==> config.mk <==
export PLATFORM = asap7
export DESIGN_NAME = alu_exec_stage
export DESIGN_NICKNAME = d
export VERILOG_FILES = /design/src/rtl/alu_exec_stage_pkg.sv /design/src/rtl/alu_exec_stage_alu_fwd_mux.sv /design/src/rtl/alu_exec_stage.sv
export SDC_FILE = /design/constraint.sdc
export NUM_CORES = 1
export LEC_CHECK = 0
export BUFFER_PORTS_ARGS = -buffer_cell BUFx2_ASAP7_75t_R
export CORE_MARGIN = 1.2
export CORE_UTILIZATION = 54
export CORNER = WC
export CTS_CLUSTER_DIAMETER = 10
export DETAILED_ROUTE_END_ITERATION = 16
export HOLD_SLACK_MARGIN = 8.0
export PLACE_DENSITY = 0.83
export SYNTH_ARGS = -nofsm -noshare
export SYNTH_HDL_FRONTEND = slang
export SYNTH_SLANG_ARGS = --single-unit
==> constraint.sdc <==
# times in ps, capacitances in fF
create_clock -name clk -period 510 [get_ports clk]
set_input_delay 25.5 -clock clk [delete_from_list [all_inputs] [get_ports clk]]
set_output_delay 25.5 -clock clk [all_outputs]
set_load 5 [all_outputs]
==> src/rtl/alu_exec_stage_pkg.sv <==
// Shared constants for the ALU execute stage: datapath widths and the 4-bit ALU opcode map.
package alu_exec_stage_pkg;

    localparam int XLEN    = 32;
    localparam int RADDR_W = 4;

    localparam logic [3:0] OP_ADD  = 4'b0000;
    localparam logic [3:0] OP_SUB  = 4'b0001;
    localparam logic [3:0] OP_AND  = 4'b0010;
    localparam logic [3:0] OP_OR   = 4'b0011;
    localparam logic [3:0] OP_XOR  = 4'b0100;
    localparam logic [3:0] OP_NOT  = 4'b0101;
    localparam logic [3:0] OP_SLL  = 4'b0110;
    localparam logic [3:0] OP_SRL  = 4'b0111;
    localparam logic [3:0] OP_SRA  = 4'b1000;
    localparam logic [3:0] OP_INC  = 4'b1001;
    localparam logic [3:0] OP_DEC  = 4'b1010;
    localparam logic [3:0] OP_SLT  = 4'b1011;
    localparam logic [3:0] OP_SLTU = 4'b1100;
    localparam logic [3:0] OP_LUI  = 4'b1101;
    localparam logic [3:0] OP_NOR  = 4'b1110;
    localparam logic [3:0] OP_HAM  = 4'b1111;

endpackage

==> src/rtl/alu_exec_stage_alu_fwd_mux.sv <==
// Per-operand source select: immediate, hardwired r0, EX-stage forward, WB-stage forward, then
// register-file read data, in that priority order.
module alu_fwd_mux
    import alu_exec_stage_pkg::*;
(
    input  logic [RADDR_W-1:0] src_reg,
    input  logic               use_imm,
    input  logic [XLEN-1:0]    imm,
    input  logic               ex_valid,
    input  logic [RADDR_W-1:0] ex_rd,
    input  logic [XLEN-1:0]    ex_data,
    input  logic               wb_valid,
    input  logic [RADDR_W-1:0] wb_rd,
    input  logic [XLEN-1:0]    wb_data,
    input  logic [XLEN-1:0]    rf_data,
    output logic [XLEN-1:0]    operand
);

    logic ex_hit_s;
    logic wb_hit_s;

    // A pending write to r0 must never be forwarded, hence the nonzero-destination qualifier.
    assign ex_hit_s = ex_valid && (ex_rd == src_reg) && (ex_rd != {RADDR_W{1'b0}});
    assign wb_hit_s = wb_valid && (wb_rd == src_reg) && (wb_rd != {RADDR_W{1'b0}});

    // Operand priority select; the youngest in-flight producer wins.
    always_comb begin
        operand = {XLEN{1'b0}};
        if (use_imm) begin
            operand = imm;
        end else if (src_reg == {RADDR_W{1'b0}}) begin
            operand = {XLEN{1'b0}};
        end else if (ex_hit_s) begin
            operand = ex_data;
        end else if (wb_hit_s) begin
            operand = wb_data;
        end else begin
            operand = rf_data;
        end
    end

endmodule

==> src/rtl/alu_exec_stage.sv <==
// Execute stage: operand select with forwarding into the EX register that feeds an external ALU,
// then a WB register handed to register-file writeback, with full-throughput backpressure.
module alu_exec_stage
    import alu_exec_stage_pkg::*;
(
    input  logic               clk,
    input  logic               rst,
    input  logic               in_valid,
    output logic               in_ready,
    input  logic [3:0]         in_opcode,
    input  logic [RADDR_W-1:0] in_rs,
    input  logic [RADDR_W-1:0] in_rt,
    input  logic [RADDR_W-1:0] in_rd,
    input  logic               in_use_imm,
    input  logic [XLEN-1:0]    in_imm,
    output logic [RADDR_W-1:0] rf_raddr1,
    output logic [RADDR_W-1:0] rf_raddr2,
    input  logic [XLEN-1:0]    rf_rdata1,
    input  logic [XLEN-1:0]    rf_rdata2,
    output logic [XLEN-1:0]    alu_a,
    output logic [XLEN-1:0]    alu_b,
    output logic [3:0]         alu_op,
    input  logic [XLEN-1:0]    alu_result,
    output logic               wb_valid,
    input  logic               wb_ready,
    output logic [RADDR_W-1:0] wb_rd,
    output logic [XLEN-1:0]    wb_data,
    output logic [31:0]        retire_cnt
);

    logic               ex_valid_r;
    logic [RADDR_W-1:0] ex_rd_r;
    logic               wb_adv_s;
    logic               ex_adv_s;
    logic               accept_s;
    logic               retire_s;
    logic [XLEN-1:0]    a_sel_s;
    logic [XLEN-1:0]    b_sel_s;

    // EX may refill whenever its current op moves on (or it is empty), which gives one op per cycle.
    assign wb_adv_s  = !wb_valid || wb_ready;
    assign ex_adv_s  = !ex_valid_r || wb_adv_s;
    assign accept_s  = in_valid && ex_adv_s;
    assign retire_s  = wb_valid && wb_ready;
    assign in_ready  = ex_adv_s;
    assign rf_raddr1 = in_rs;
    assign rf_raddr2 = in_rt;

    alu_fwd_mux u_fwd_a (
        .src_reg  (in_rs),
        .use_imm  (1'b0),
        .imm      ({XLEN{1'b0}}),
        .ex_valid (ex_valid_r),
        .ex_rd    (ex_rd_r),
        .ex_data  (alu_result),
        .wb_valid (wb_valid),
        .wb_rd    (wb_rd),
        .wb_data  (wb_data),
        .rf_data  (rf_rdata1),
        .operand  (a_sel_s)
    );

    alu_fwd_mux u_fwd_b (
        .src_reg  (in_rt),
        .use_imm  (in_use_imm),
        .imm      (in_imm),
        .ex_valid (ex_valid_r),
        .ex_rd    (ex_rd_r),
        .ex_data  (alu_result),
        .wb_valid (wb_valid),
        .wb_rd    (wb_rd),
        .wb_data  (wb_data),
        .rf_data  (rf_rdata2),
        .operand  (b_sel_s)
    );

    // EX register: captures the accepted op and its selected operands; holds while stalled.
    always_ff @(posedge clk) begin
        if (rst) begin
            ex_valid_r <= 1'b0;
            ex_rd_r    <= {RADDR_W{1'b0}};
            alu_a      <= {XLEN{1'b0}};
            alu_b      <= {XLEN{1'b0}};
            alu_op     <= OP_ADD;
        end else if (accept_s) begin
            ex_valid_r <= 1'b1;
            ex_rd_r    <= in_rd;
            alu_a      <= a_sel_s;
            alu_b      <= b_sel_s;
            alu_op     <= in_opcode;
        end else if (ex_adv_s) begin
            ex_valid_r <= 1'b0;
        end
    end

    // WB register: captures the ALU result of the EX op when the slot is free or draining.
    always_ff @(posedge clk) begin
        if (rst) begin
            wb_valid <= 1'b0;
            wb_rd    <= {RADDR_W{1'b0}};
            wb_data  <= {XLEN{1'b0}};
        end else if (wb_adv_s) begin
            wb_valid <= ex_valid_r;
            if (ex_valid_r) begin
                wb_rd   <= ex_rd_r;
                wb_data <= alu_result;
            end
        end
    end

    // Retire counter: one count per writeback handshake, wrapping naturally at 2^32.
    always_ff @(posedge clk) begin
        if (rst) begin
            retire_cnt <= 32'd0;
        end else if (retire_s) begin
            retire_cnt <= retire_cnt + 32'd1;
        end
    end

endmodule
======== After elaboration in Yosys (flattened, before gate mapping) ========
Index checks and enable logic that the tools add are counted.
word-level totals
  logic and storage cells ................. 43
  output and inout port bits .............. 146
  register bits after elaboration ......... 142
cells by class
  add/sub/neg operators ................... 1
  equality and inequality tests ........... 4
  multiplexer cells ....................... 9
  reduce and logical (&&, ||, !) cells .... 20
operators with widths
  cell                     number
  $mux W32                 7
  $add A32 B1 Y32 const B  1
  $eq A4 B4 Y1             4
  $logic_and A1 B1 Y1      10
  $logic_not A4 Y1         2
  $reduce_bool A4 Y1       2
  $logic_not A1 Y1         2
  $logic_or A1 B1 Y1       2
  $mux W1                  2
  $reduce_and A2 Y1        1
  $reduce_bool A2 Y1       1

======== Depth between registers and ports, before layout ========
Gate-level depths: netlist of run 1.
  depth after elaboration ................. 7
  mapped depth ............................ 8
  mapped depth without buffers ............ 5

======== Modules after synthesis ========
From an unflattened synthesis of run 1, not the netlist that was laid out.
second synthesis, totals
  cells, all modules ...................... 1,071
  area total of the unflattened synthesis .. 125.913 um^2
by module, submodules not included
  module          instances  cells an instance  area an instance (um^2)
  alu_exec_stage  1          797                95.237
  alu_fwd_mux     2          137                15.338

======== Worst setup path after synthesis of run 1 ========
Ideal clock, no wire load.
  path type ............................... register to register
  start point ............................. reg retire_cnt[6]
  end point ............................... reg retire_cnt[24]
  arrival ................................. 454.1 ps
  path buffers ............................ 2
  data required time ...................... 480.9 ps
  slack ................................... 26.8 ps
  clock period less this slack ............ 483.2 ps
  cell stages (with the launch flop) ...... 8
  path through ............................ DFFHQNx1 > OR5x1 > BUFx6f > OR5x1 > BUFx3 > OR5x1 > NAND2x1 > AND3x2
between the ends
  cells in the longest elaborated chain, start to end .. 1
RTL lines
  element                 line                   RTL
  start, declared         alu_exec_stage.sv:28   output logic [31:0] retire_cnt
  start signal, assigned  alu_exec_stage.sv:116  retire_cnt <= retire_cnt + 32'd1;
  $add A32 B1 Y32         alu_exec_stage.sv:116
Every way passes these cells.
A chain may end at the register's enable or synchronous reset.

======== Worst setup path after layout of run 1 ========
  start point ............................. reg wb_valid
  end point ............................... reg alu_a[7]
between the ends
  cells in the longest elaborated chain, start to end .. 5
  elaborated cells on any way between the ends .. 9
  those cells by class .................... 3 x mux; 6 x reduce/logical
RTL lines
  element                           line                              RTL
  start, declared                   alu_exec_stage.sv:24              output logic wb_valid,
  start signal, assigned            alu_exec_stage.sv:103             wb_valid <= ex_valid_r;
  $logic_and A1 B1 Y1 (2 in a row)  alu_exec_stage_alu_fwd_mux.sv:24  assign wb_hit_s = wb_valid && (wb_rd == src_reg) && (wb_rd != {RADDR_W{1'b0}});
  $mux W32                          alu_exec_stage_alu_fwd_mux.sv:35  end else if (wb_hit_s) begin
  $mux W32                          alu_exec_stage_alu_fwd_mux.sv:33  end else if (ex_hit_s) begin
  $mux W32                          alu_exec_stage_alu_fwd_mux.sv:31  end else if (src_reg == {RADDR_W{1'b0}}) begin
  end signal, assigned              alu_exec_stage.sv:82              alu_a <= {XLEN{1'b0}};
  end signal, assigned              alu_exec_stage.sv:88              alu_a <= a_sel_s;
  end, declared                     alu_exec_stage.sv:20              output logic [XLEN-1:0] alu_a,
Parallel ways exist; a longest one is shown, timed or not.

==> results of run 1 <==
sequential cells by signal (all words and copies together), names as in the netlist:
name / flops
wb_rd: 4
alu_a: 32
retire_cnt: 32
ex_rd_r: 4
wb_valid: 1
alu_b: 32
wb_data: 32
ex_valid_r: 1
alu_op: 4
power by group through the flow:
stage | Combinational, mW | Clock, mW | Sequential (mW)
finish | 0.208 | 0.309 | 0.291
global route | 0.215 | 0.317 | 0.292
CTS | 0.196 | 0.307 | 0.290
detailed placement | 0.165 | 0 | 0.299
global placement | 0.164 | 0 | 0.298
floorplan | 0.125 | 0 | 0.296
worst reg2reg max path: cells and delay by family (launching register included):
family / cells / stage delay, ps
AND/OR/NAND/NOR: 2 / 140
buffers and inverters: 2 / 122
flip-flops: 1 / 115
AO/OA/AOI/OAI: 2 / 92
layout by cell type (no fill, tap or decap), drive strengths merged:
cell type,count
OR3,81
AO31,64
OR2,6
NAND2,27
NOR2,6
XNOR2,14
INV,211
CKINVDC,5
BUF,714
AND4,6
OR4,18
AOI221,32
XOR2,14
OAI22,32
OR5,11
NOR3,1
AOI211,1
AND2,12
DFFHQN,142
OAI21,70
AO21,39
OA211,76
AOI21,33
OA21,1
AND3,17
logic make-up (layout without fill, tap and decap cells):
group	after synthesis	count (layout)	share of synthesized area
buffers and inverters	348	930	0.146
AND/OR/NAND/NOR	185	185	0.128
AO/OA/AOI/OAI	348	348	0.381
XOR/XNOR	28	28	0.0342
flip-flops	142	142	0.311
layout make-up:
cell class | count | area [um2] | area share
multi-input combinational | 561 | 72.3 | 0.392
inverter | 206 | 9.04 | 0.0490
timing repair buffer | 692 | 51.0 | 0.276
clock inverter | 10 | 2.19 | 0.0118
sequential | 142 | 41.4 | 0.224
tap | 114 | 3.32 | 0.0180
clock buffer | 22 | 5.23 | 0.0284
per-layer routing:
metal,part of all wire,vias to the layer above,global-route usage
M1,-,4715,-
M2,0.31,6713,0.297
M3,0.50,1205,0.305
M4,0.13,253,0.0518
M5,0.055,2,0.0477
M6,0,0,0
M7,0,-,0
stage by stage:
step / worst slack, ps / hold slack (ps) / utilization / power, mW / cell area, um2
finish: 7.04 / 5.56 / 0.766 / 0.808 / 185
global route: 0.854 / 4.38 / 0.766 / 0.823 / 185
CTS: 4.92 / -31.3 / 0.742 / 0.793 / 179
detailed placement: 39.5 / 73.2 / 0.627 / 0.464 / 151
global placement: 39.3 / 72.9 / 0.627 / 0.462 / 151
floorplan: 26.8 / 37.4 / - / 0.421 / 133
path summary, 6_finish.rpt:
| check | slack (ps) | cells after the start | start | endpoint |
|---|---|---|---|---|
| max | 7 | 6 | wb_valid | alu_a[7] |
| min | 6 | 6 | rf_rdata1[26] | alu_a[26] |
| max reg2reg | 7 | 6 | wb_valid | alu_a[7] |
| min reg2reg | 77 | 1 | alu_a[18] | alu_a[18] |
repair_timing:
action,4_1_cts,5_1_grt
resized for setup,0,4
setup endpoints to repair,0,61
hold buffers,280,77
endpoints found under the hold margin,106,55
setup buffers,0,0
==> reports/qor.txt, run 1 <==
Status -> completed
Layout cell share with drive strength beyond 1 -> 0.559
DIE HEIGHT -> 18.1 um
CTS tree -> done
Max-Cap Viols -> 0
Clock sink count -> 142
Inserted Clock Buffers -> 17
Wirelength per Cell -> 2.39 um
H-tree Lvls -> 4
Sequential Power Share -> 0.360
Slowest cell on crit path -> DFFHQNx2
DR iter-0 viols -> 274
Global Route Usage Sum -> 0.144
Crit-path max cell delay -> 115 ps
Top post-synthesis cells by count -> INVx1, DFFHQNx1, BUFx2
Synth Net Count -> 1,200
Floorplan core area -> 241 um2
Diodes inserted -> 0
Crit-path cells -> OR3x1 > AND4x1 > BUFx5 > OAI21x1 > BUFx2 > OAI22x1
DRC viols -> 0
Sequential share of the synthesized area -> 0.311
GR Overflow Total -> 0
Unrepaired setup endpoints after global routing -> false
Top post-synthesis cells by area -> DFFHQNx1, AO31x2, BUFx2
Worst Setup Start Kind -> register
CP bufs+invs -> 2
Top_reg_cell synth -> DFFHQNx1
Final ANT Viol Nets -> 0
Mapped Cells -> 1,051
Number of global-route vias before repair -> 11.8k
Ys Warns -> 1
Final setup TNS -> 0 ps
P_sw -> 0.248 mW
Worst Tran Pin Value -> 264 ps
DP Wirelength -> 2580 um
CP Data Required Time -> 602 ps
Chip width -> 18.1 um
Worst-path clk slew -> 27 ps
Setup violators final -> 0
Max-slew violations -> 0
Max Fclk -> 1.99 GHz
Synth cell types -> 29
Leakage -> 2190 nW
Placed cells -> 1,358
Gate power share -> 0.257
PD cells -> 4380 mW/mm2
Critical path class -> reg2reg
Sw Share -> 0.307
Endpoint type of the worst setup path -> register
Final Net Count -> 1,769
Area of the die -> 328 um2
Post-synth top area share -> 0.311
Syn avg cell area -> 0.127 um2
Fin crit share -> 0.986
Row Count -> 57
Routed wire length -> 4170 um
Worst rel slew slack -> 0.174
Routability Congestion -> 0.558
Largest net degree at the start of global routing -> 75
Area growth from synthesis to layout -> 38.6%
M4 WL post-DR -> 552 um
IO buf count -> 294
CTS Root Cell -> BUFx4
Worst Hold Class -> in2reg
Detailed-route via count -> 12.9k
Internal Power -> 0.557 mW
Worst-path fanout max -> 32
Fin. Hold Viols -> 0
Wire length on M2 -> 1310 um
Yosys top cell by area -> DFFHQNx1
CP delay by family, top -> simple AND/OR/NAND/NOR gates
Boundary Pins -> 295
Global-route wire length before repair -> 6060 um
Clock skew -> 8.72 ps
Vias per inst -> 7.38
Async SR Flop Fraction -> 0
CP Data Arrival Time -> 595 ps
Clk pwr share -> 0.383
VDD IR-drop max -> 2800 uV
Tmin final -> 503 ps
# fillers -> 936
Mapped Area -> 133 um2
Clock buffer depth -> 2
Initial core utilization -> 0.553
Yosys reg bits -> 142
Fin cells -> 1,747
Top-count cell post-synth -> INVx1
Later-pin clock latency in the skew report -> 126 ps
Routed M3 length -> 2080 um
First-pass DRT Iterations -> 4
Note: power is estimated with default switching activity, not from simulation.
==> run 2, diff against run 1 <==
- SYNTH_HIERARCHICAL: unset -> 1
- SYNTH_MINIMUM_KEEP_SIZE: unset -> 0
==> run 2 against run 1 <==
Compared with the run above:
- clock skew rose by 0.058 ps
- worst hold slack improved by 7.2 ps
- routed wire length fell by 13%
- clock-buffer cell count rose by 3
- maximum frequency rose by 2.8%
- critical path depth rose by 1
- via count fell by 11%
- register-to-register slack improved by 14 ps
- sequential power fell by 3%
- critical endpoint is now alu_b[17]
- largest cell class unchanged
==> reports/qor.txt, run 2 <==
Global Route Usage Sum -> 0.137
CP Data Required Time -> 623 ps
Grt M4 use -> 0.0580
WHS Endpoint -> alu_a[8]
Tmin final -> 489 ps
IO buf count -> 294
Initial core utilization -> 0.559
Routability Congestion -> 0.570
Worst R2R Path Depth -> 7
Layout cell share with drive strength beyond 1 -> 0.514
Status -> completed
Largest net degree at the start of global routing -> 75
Chip width -> 17.7 um
First-pass DRT Iterations -> 4
PD cells -> 4870 mW/mm2
Worst-path clk slew -> 25 ps
Yosys reg bits -> 142
M2 Usage GRT -> 0.291
Later-pin clock latency in the skew report -> 125 ps
DIE HEIGHT -> 17.7 um
Gr busiest metal -> M2
Hold path startpoint -> rf_rdata1[8]
Clock skew -> 8.77 ps
Yosys top cell by area -> DFFHQNx1
Clock sink count -> 142
Mapped Area -> 126 um2
Post-synth top area share -> 0.329
Top post-synthesis cells by count -> BUFx2, INVx1, AO21x1
Crit-path max cell delay -> 76 ps
Critical path class -> reg2reg
CTS Root Cell -> BUFx4
Async SR Flop Fraction -> 0
Endpoint type of the worst setup path -> register
H-tree Lvls -> 4
VDD IR-drop max -> 2490 uV
Commonest non-fill, non-tap cells in the layout -> BUFx2, INVx1, AO21x1
DP Wirelength -> 2460 um
Sequential Area -> 41.4 um2
Top post-synthesis cells by area -> DFFHQNx1, BUFx2, OA211x2
Row Count -> 55
Mapped Cells -> 1,071
Fin cells -> 1,500
Slowest cell on crit path -> DFFHQNx1
Post-CTS Repair Setup Buffers -> 0
Reg-to-Reg End -> alu_b[17]
Placed cells -> 1,339
Inserted Clock Buffers -> 17
DRC viols -> 0
Synth cell types -> 31
Boundary Pins -> 295
Reg2reg start -> wb_rd[0]
Area occupied by multi-input gates -> 62.3 um2
Sequential share of the synthesized area -> 0.329
Wirelength per Cell -> 2.43 um
Ys Warns -> 34
Vias per inst -> 7.65
Worst Setup Start Kind -> register
Most common cell after layout, fill and taps aside -> BUFx2
CP Data Arrival Time -> 602 ps
Max Fclk -> 2.04 GHz
Routed wire length -> 3650 um
Leakage -> 1960 nW
Crit-path cells -> INVx1 > XNOR2x1 > AND4x2 > NAND2x2 > AO21x1 > AO222x2 > OA211x2
CP bufs+invs -> 1
Top-count cell post-synth -> BUFx2
Final setup TNS -> 0 ps
Worst rel slew slack -> 0.222
Area of the die -> 312 um2
Clock buffer depth -> 2
Max-Cap Viols -> 0
DR iter-0 viols -> 312
Diodes inserted -> 0
Fin crit share -> 0.959
Max-slew violations -> 0
Worst-path fanout max -> 32
# fillers -> 1,152
Fin. Hold Viols -> 0
Hold Path Depth -> 4
Top_reg_cell synth -> DFFHQNx1
Worst Tran Pin Value -> 249 ps
M3 Use GR -> 0.278
Unrepaired setup endpoints after global routing -> false
Post-route cell area -> 155 um2
Area growth from synthesis to layout -> 23.1%
Final Net Count -> 1,526
CTS tree -> done
Detailed-route via count -> 11.5k
Final ANT Viol Nets -> 0
Worst Hold Class -> in2reg
Reg2Reg Setup Slack -> 21 ps
Syn avg cell area -> 0.118 um2
GR Overflow Total -> 0
Number of global-route vias before repair -> 10.5k
Setup violators final -> 0
Floorplan core area -> 225 um2
Global-route wire length before repair -> 5430 um
Placed Area -> 139 um2
CP delay by family, top -> compound AO/OA/AOI/OAI gates
[run 2: cell types whose count changed after synthesis, moves of 31 or more]
cell / change
AND3x1: +64
BUFx2: +52
OAI22x1: -32
AOI21x1: -31
AO222x2: +60
AO31x2: -64
OAI21x1: -57
INVx1: -59
AO21x1: +104
AOI221x1: -32
OA211x2: +35
[run 2: metrics by stage]
step / hold slack (ps) / total power, mW / util / setup slack [ps]
2_1_floorplan: 16.8 / 0.424 / - / 0.345
3_3_place_gp: 58.9 / 0.452 / 0.619 / 44.0
3_5_place_dp: 59.1 / 0.453 / 0.619 / 37.5
4_1_cts: 8.37 / 0.753 / 0.686 / 19.8
5_1_grt: 8.12 / 0.771 / 0.688 / 11.4
6_report: 12.8 / 0.755 / 0.688 / 20.8
[run 2: worst max-delay path by stage]
stage                              start              to  cells after the start
after global placement        ex_rd_r[1]       alu_b[17]                      8
final                           wb_rd[0]       alu_b[17]                      7
after global routing      retire_cnt[14]  retire_cnt[27]                      6
after detailed placement      ex_rd_r[1]       alu_b[11]                      8
after floorplan               ex_valid_r       alu_b[22]                     10
after CTS                       wb_valid        in_ready                      3
[run 2: cell type report]
cell class,instances,area share
clock buffers,25,0.0354
clock inverters,7,0.00433
inverters,147,0.0418
multi-input cells,574,0.402
flip-flops and latches,142,0.267
well taps,110,0.0207
tie cells,38,0.0107
repair buffers,457,0.218
[run 2: what timing repair did]
| action | 4_1_cts | 5_1_grt |
|---|---|---|
| endpoints found under the hold margin | 111 | 3 |
| hold buffers | 125 | 4 |
| endpoints found under the setup margin | 0 | 1 |
| gates resized for setup | 0 | 2 |
[run 2: kinds of logic (layout without fill, tap and decap cells)]
group	Yosys count	after routing	share of synthesized area
flip-flops	142	142	0.329
XOR/XNOR	26	26	0.0346
AO/OA/AOI/OAI	336	336	0.306
AND/OR/NAND/NOR	212	212	0.154
other	1	38	0.000347
buffers and inverters	354	636	0.176
[run 2: worst register-to-register path: stages (launching register included)]
cell and delay, ps:
DFFHQNx1 76, INVx1 42, XNOR2x1 42, AND4x2 68, NAND2x2 74, AO21x1 63, AO222x2 64, OA211x2 50
[run 2: metal layers]
| metal | vias to the layer above | wire (um) |
|---|---|---|
| M1 | 4266 | - |
| M2 | 5975 | 1130 |
| M3 | 1037 | 1700 |
| M4 | 204 | 607 |
| M5 | 0 | 207 |
| M6 | 0 | 0 |
| M7 | - | 0 |
[run 2: power by group]
group          total, mW  internal (mW)  switching [mW]
Clock              0.294          0.184           0.110
Sequential         0.283          0.278         0.00423
Combinational      0.178         0.0834          0.0932
Total              0.755          0.545           0.208
==> run 3, diff against run 2 <==
- BUFFER_PORTS_ARGS: -buffer_cell BUFx2_ASAP7_75t_R -> unset
- CORE_UTILIZATION: 54 -> 64
- DONT_BUFFER_PORTS: unset -> 1
- PLACE_DENSITY: 0.83 -> 0.82
==> run 3 against run 2 <==
Compared with the run above:
- clock power is 9.5% lower
- register-to-register slack worse by 16 ps
- setup slack worse by 16 ps
- clock skew is 0.42 ps lower
- utilization is 7.1 points higher
- critical path type unchanged
- largest power group is now sequential cells
- highest routed layer is now M6
==> reports/qor.txt, run 3 (synthesis results as in run 2) <==
Fin crit share -> 0.991
Floorplan core area -> 192 um2
Worst-path clk slew -> 24 ps
Max Fclk -> 1.98 GHz
Most common cell after layout, fill and taps aside -> BUFx2
Worst rel slew slack -> 0.245
Hold Path Depth -> 4
Leakage -> 1780 nW
Clock sink count -> 142
Wire length on M2 -> 972 um
Endpoint type of the worst setup path -> register
DIE HEIGHT -> 16.4 um
Number of global-route vias before repair -> 9,881
Reg-to-Reg End -> alu_a[16]
Vias per inst -> 8.28
Reg2Reg Setup Slack -> 4 ps
Initial core utilization -> 0.656
Setup slack at placement -> 40.2 ps
Final setup TNS -> 0 ps
Placed cells -> 1,040
Status -> completed
Worst Hold Class -> in2reg
# fillers -> 838
Commonest non-fill, non-tap cells in the layout -> BUFx2, AO21x1, INVx1, DFFHQNx1, OA211x2
CTS Root Cell -> BUFx4
DP Wirelength -> 2220 um
Crit-path max cell delay -> 103 ps
Clock buffer depth -> 2
Max-Cap Viols -> 0
H-tree Lvls -> 4
Final ANT Viol Nets -> 0
Critical path class -> reg2reg
Fin cells -> 1,371
Area of the die -> 270 um2
CP bufs+invs -> 2
First-pass DRT Iterations -> 6
VDD IR-drop max -> 1910 uV
Clock skew -> 8.36 ps
GR Overflow Total -> 0
Diodes inserted -> 0
Routability Congestion -> 0.577
Wirelength per Cell -> 2.65 um
Global Route Usage Sum -> 0.150
Crit-path cells -> INVx1 > AND4x2 > NAND2x2 > AO21x1 > AO222x2 > BUFx2 > OA211x2
WHS Endpoint -> alu_b[3]
Area growth from synthesis to layout -> 15.6%
Largest net degree at the start of global routing -> 91
Fin. Hold Viols -> 0
Worst R2R Path Depth -> 7
CP startpoint -> wb_valid
Detailed-route via count -> 11.4k
WHS -> 12.1 ps
Post-CTS Repair Setup Buffers -> 0
Routed wire length -> 3640 um
Worst-path fanout max -> 32
Setup ws final -> 4.45 ps
Boundary Pins -> 295
Worst Tran Pin Value -> 242 ps
Max-slew violations -> 0
DR iter-0 viols -> 355
M4 WL post-DR -> 700 um
Final Net Count -> 1,408
CP delay by family, top -> compound AO/OA/AOI/OAI gates
Chip width -> 16.4 um
Reg2reg start -> wb_valid
Layout cell share with drive strength beyond 1 -> 0.470
Later-pin clock latency in the skew report -> 125 ps
Setup violators final -> 0
Row Count -> 51
Tmin final -> 506 ps
CTS tree -> done
PD cells -> 4910 mW/mm2
Worst Setup Start Kind -> register
Global-route wire length before repair -> 5150 um
Inserted Clock Buffers -> 17
Hold path startpoint -> rf_rdata2[3]
DRC viols -> 0
Routed M3 length -> 1750 um
Slowest cell on crit path -> DFFHQNx1
IO buf count -> 0
CP Data Arrival Time -> 619 ps
CP Data Required Time -> 623 ps
==> run 3: through the flow <==
step | power [mW] | cell area, um2 | utilization
final | 0.715 | 146 | 0.759
after detailed placement | 0.413 | 118 | 0.615
after global routing | 0.729 | 146 | 0.759
after CTS | 0.701 | 139 | 0.725
after floorplan | 0.424 | 128 | -
after global placement | 0.413 | 118 | 0.615
==> run 3: area by class of cell <==
cell class / count / area [um2] / area share
clock inverter: 6 / 0.539 / 0.00371
sequential: 142 / 41.4 / 0.285
multi-input combinational: 575 / 62.4 / 0.428
clock buffer: 23 / 4.84 / 0.0332
inverter: 147 / 6.55 / 0.0450
timing repair buffer: 338 / 25.2 / 0.173
tie: 38 / 1.66 / 0.0114
tap: 102 / 2.97 / 0.0204
==> run 3: layer usage <==
metal  share of wire  track usage  up-vias
M1                 -            -     4029
M7                 0            0        -
M6            0.0011            0        0
M3              0.48        0.304     1342
M2              0.27        0.298     5714
M4              0.19       0.0799      265
M5             0.058       0.0514        8
==> run 3: tightest hold or removal path, delay by kind of cell <==
| family | cells | cell delay (ps) |
|---|---|---|
| compound gates | 3 | 105 |
| buf+inv | 1 | 24 |
==> run 3: timing repair <==
action                     4_1_cts  5_1_grt
hold buffers                   216       85
setup endpoints to repair        0       39
hold endpoints to repair       137       47
==> run 3: power breakdown <==
group	switching (mW)	internal, mW
Combinational	0.0890	0.0758
Clock	0.105	0.161
Sequential	0.00466	0.278
==> run 3: how the worst max path moves through the flow <==
stage                      endpoint  slack, ps  cells after the start
after CTS                 alu_a[30]          7                      9
after detailed placement  alu_b[18]         40                      8
after global placement     alu_b[9]         41                      8
final                     alu_a[16]          4                      7
after global routing      alu_a[16]         -2                      7
after floorplan           alu_b[22]        0.3                     10
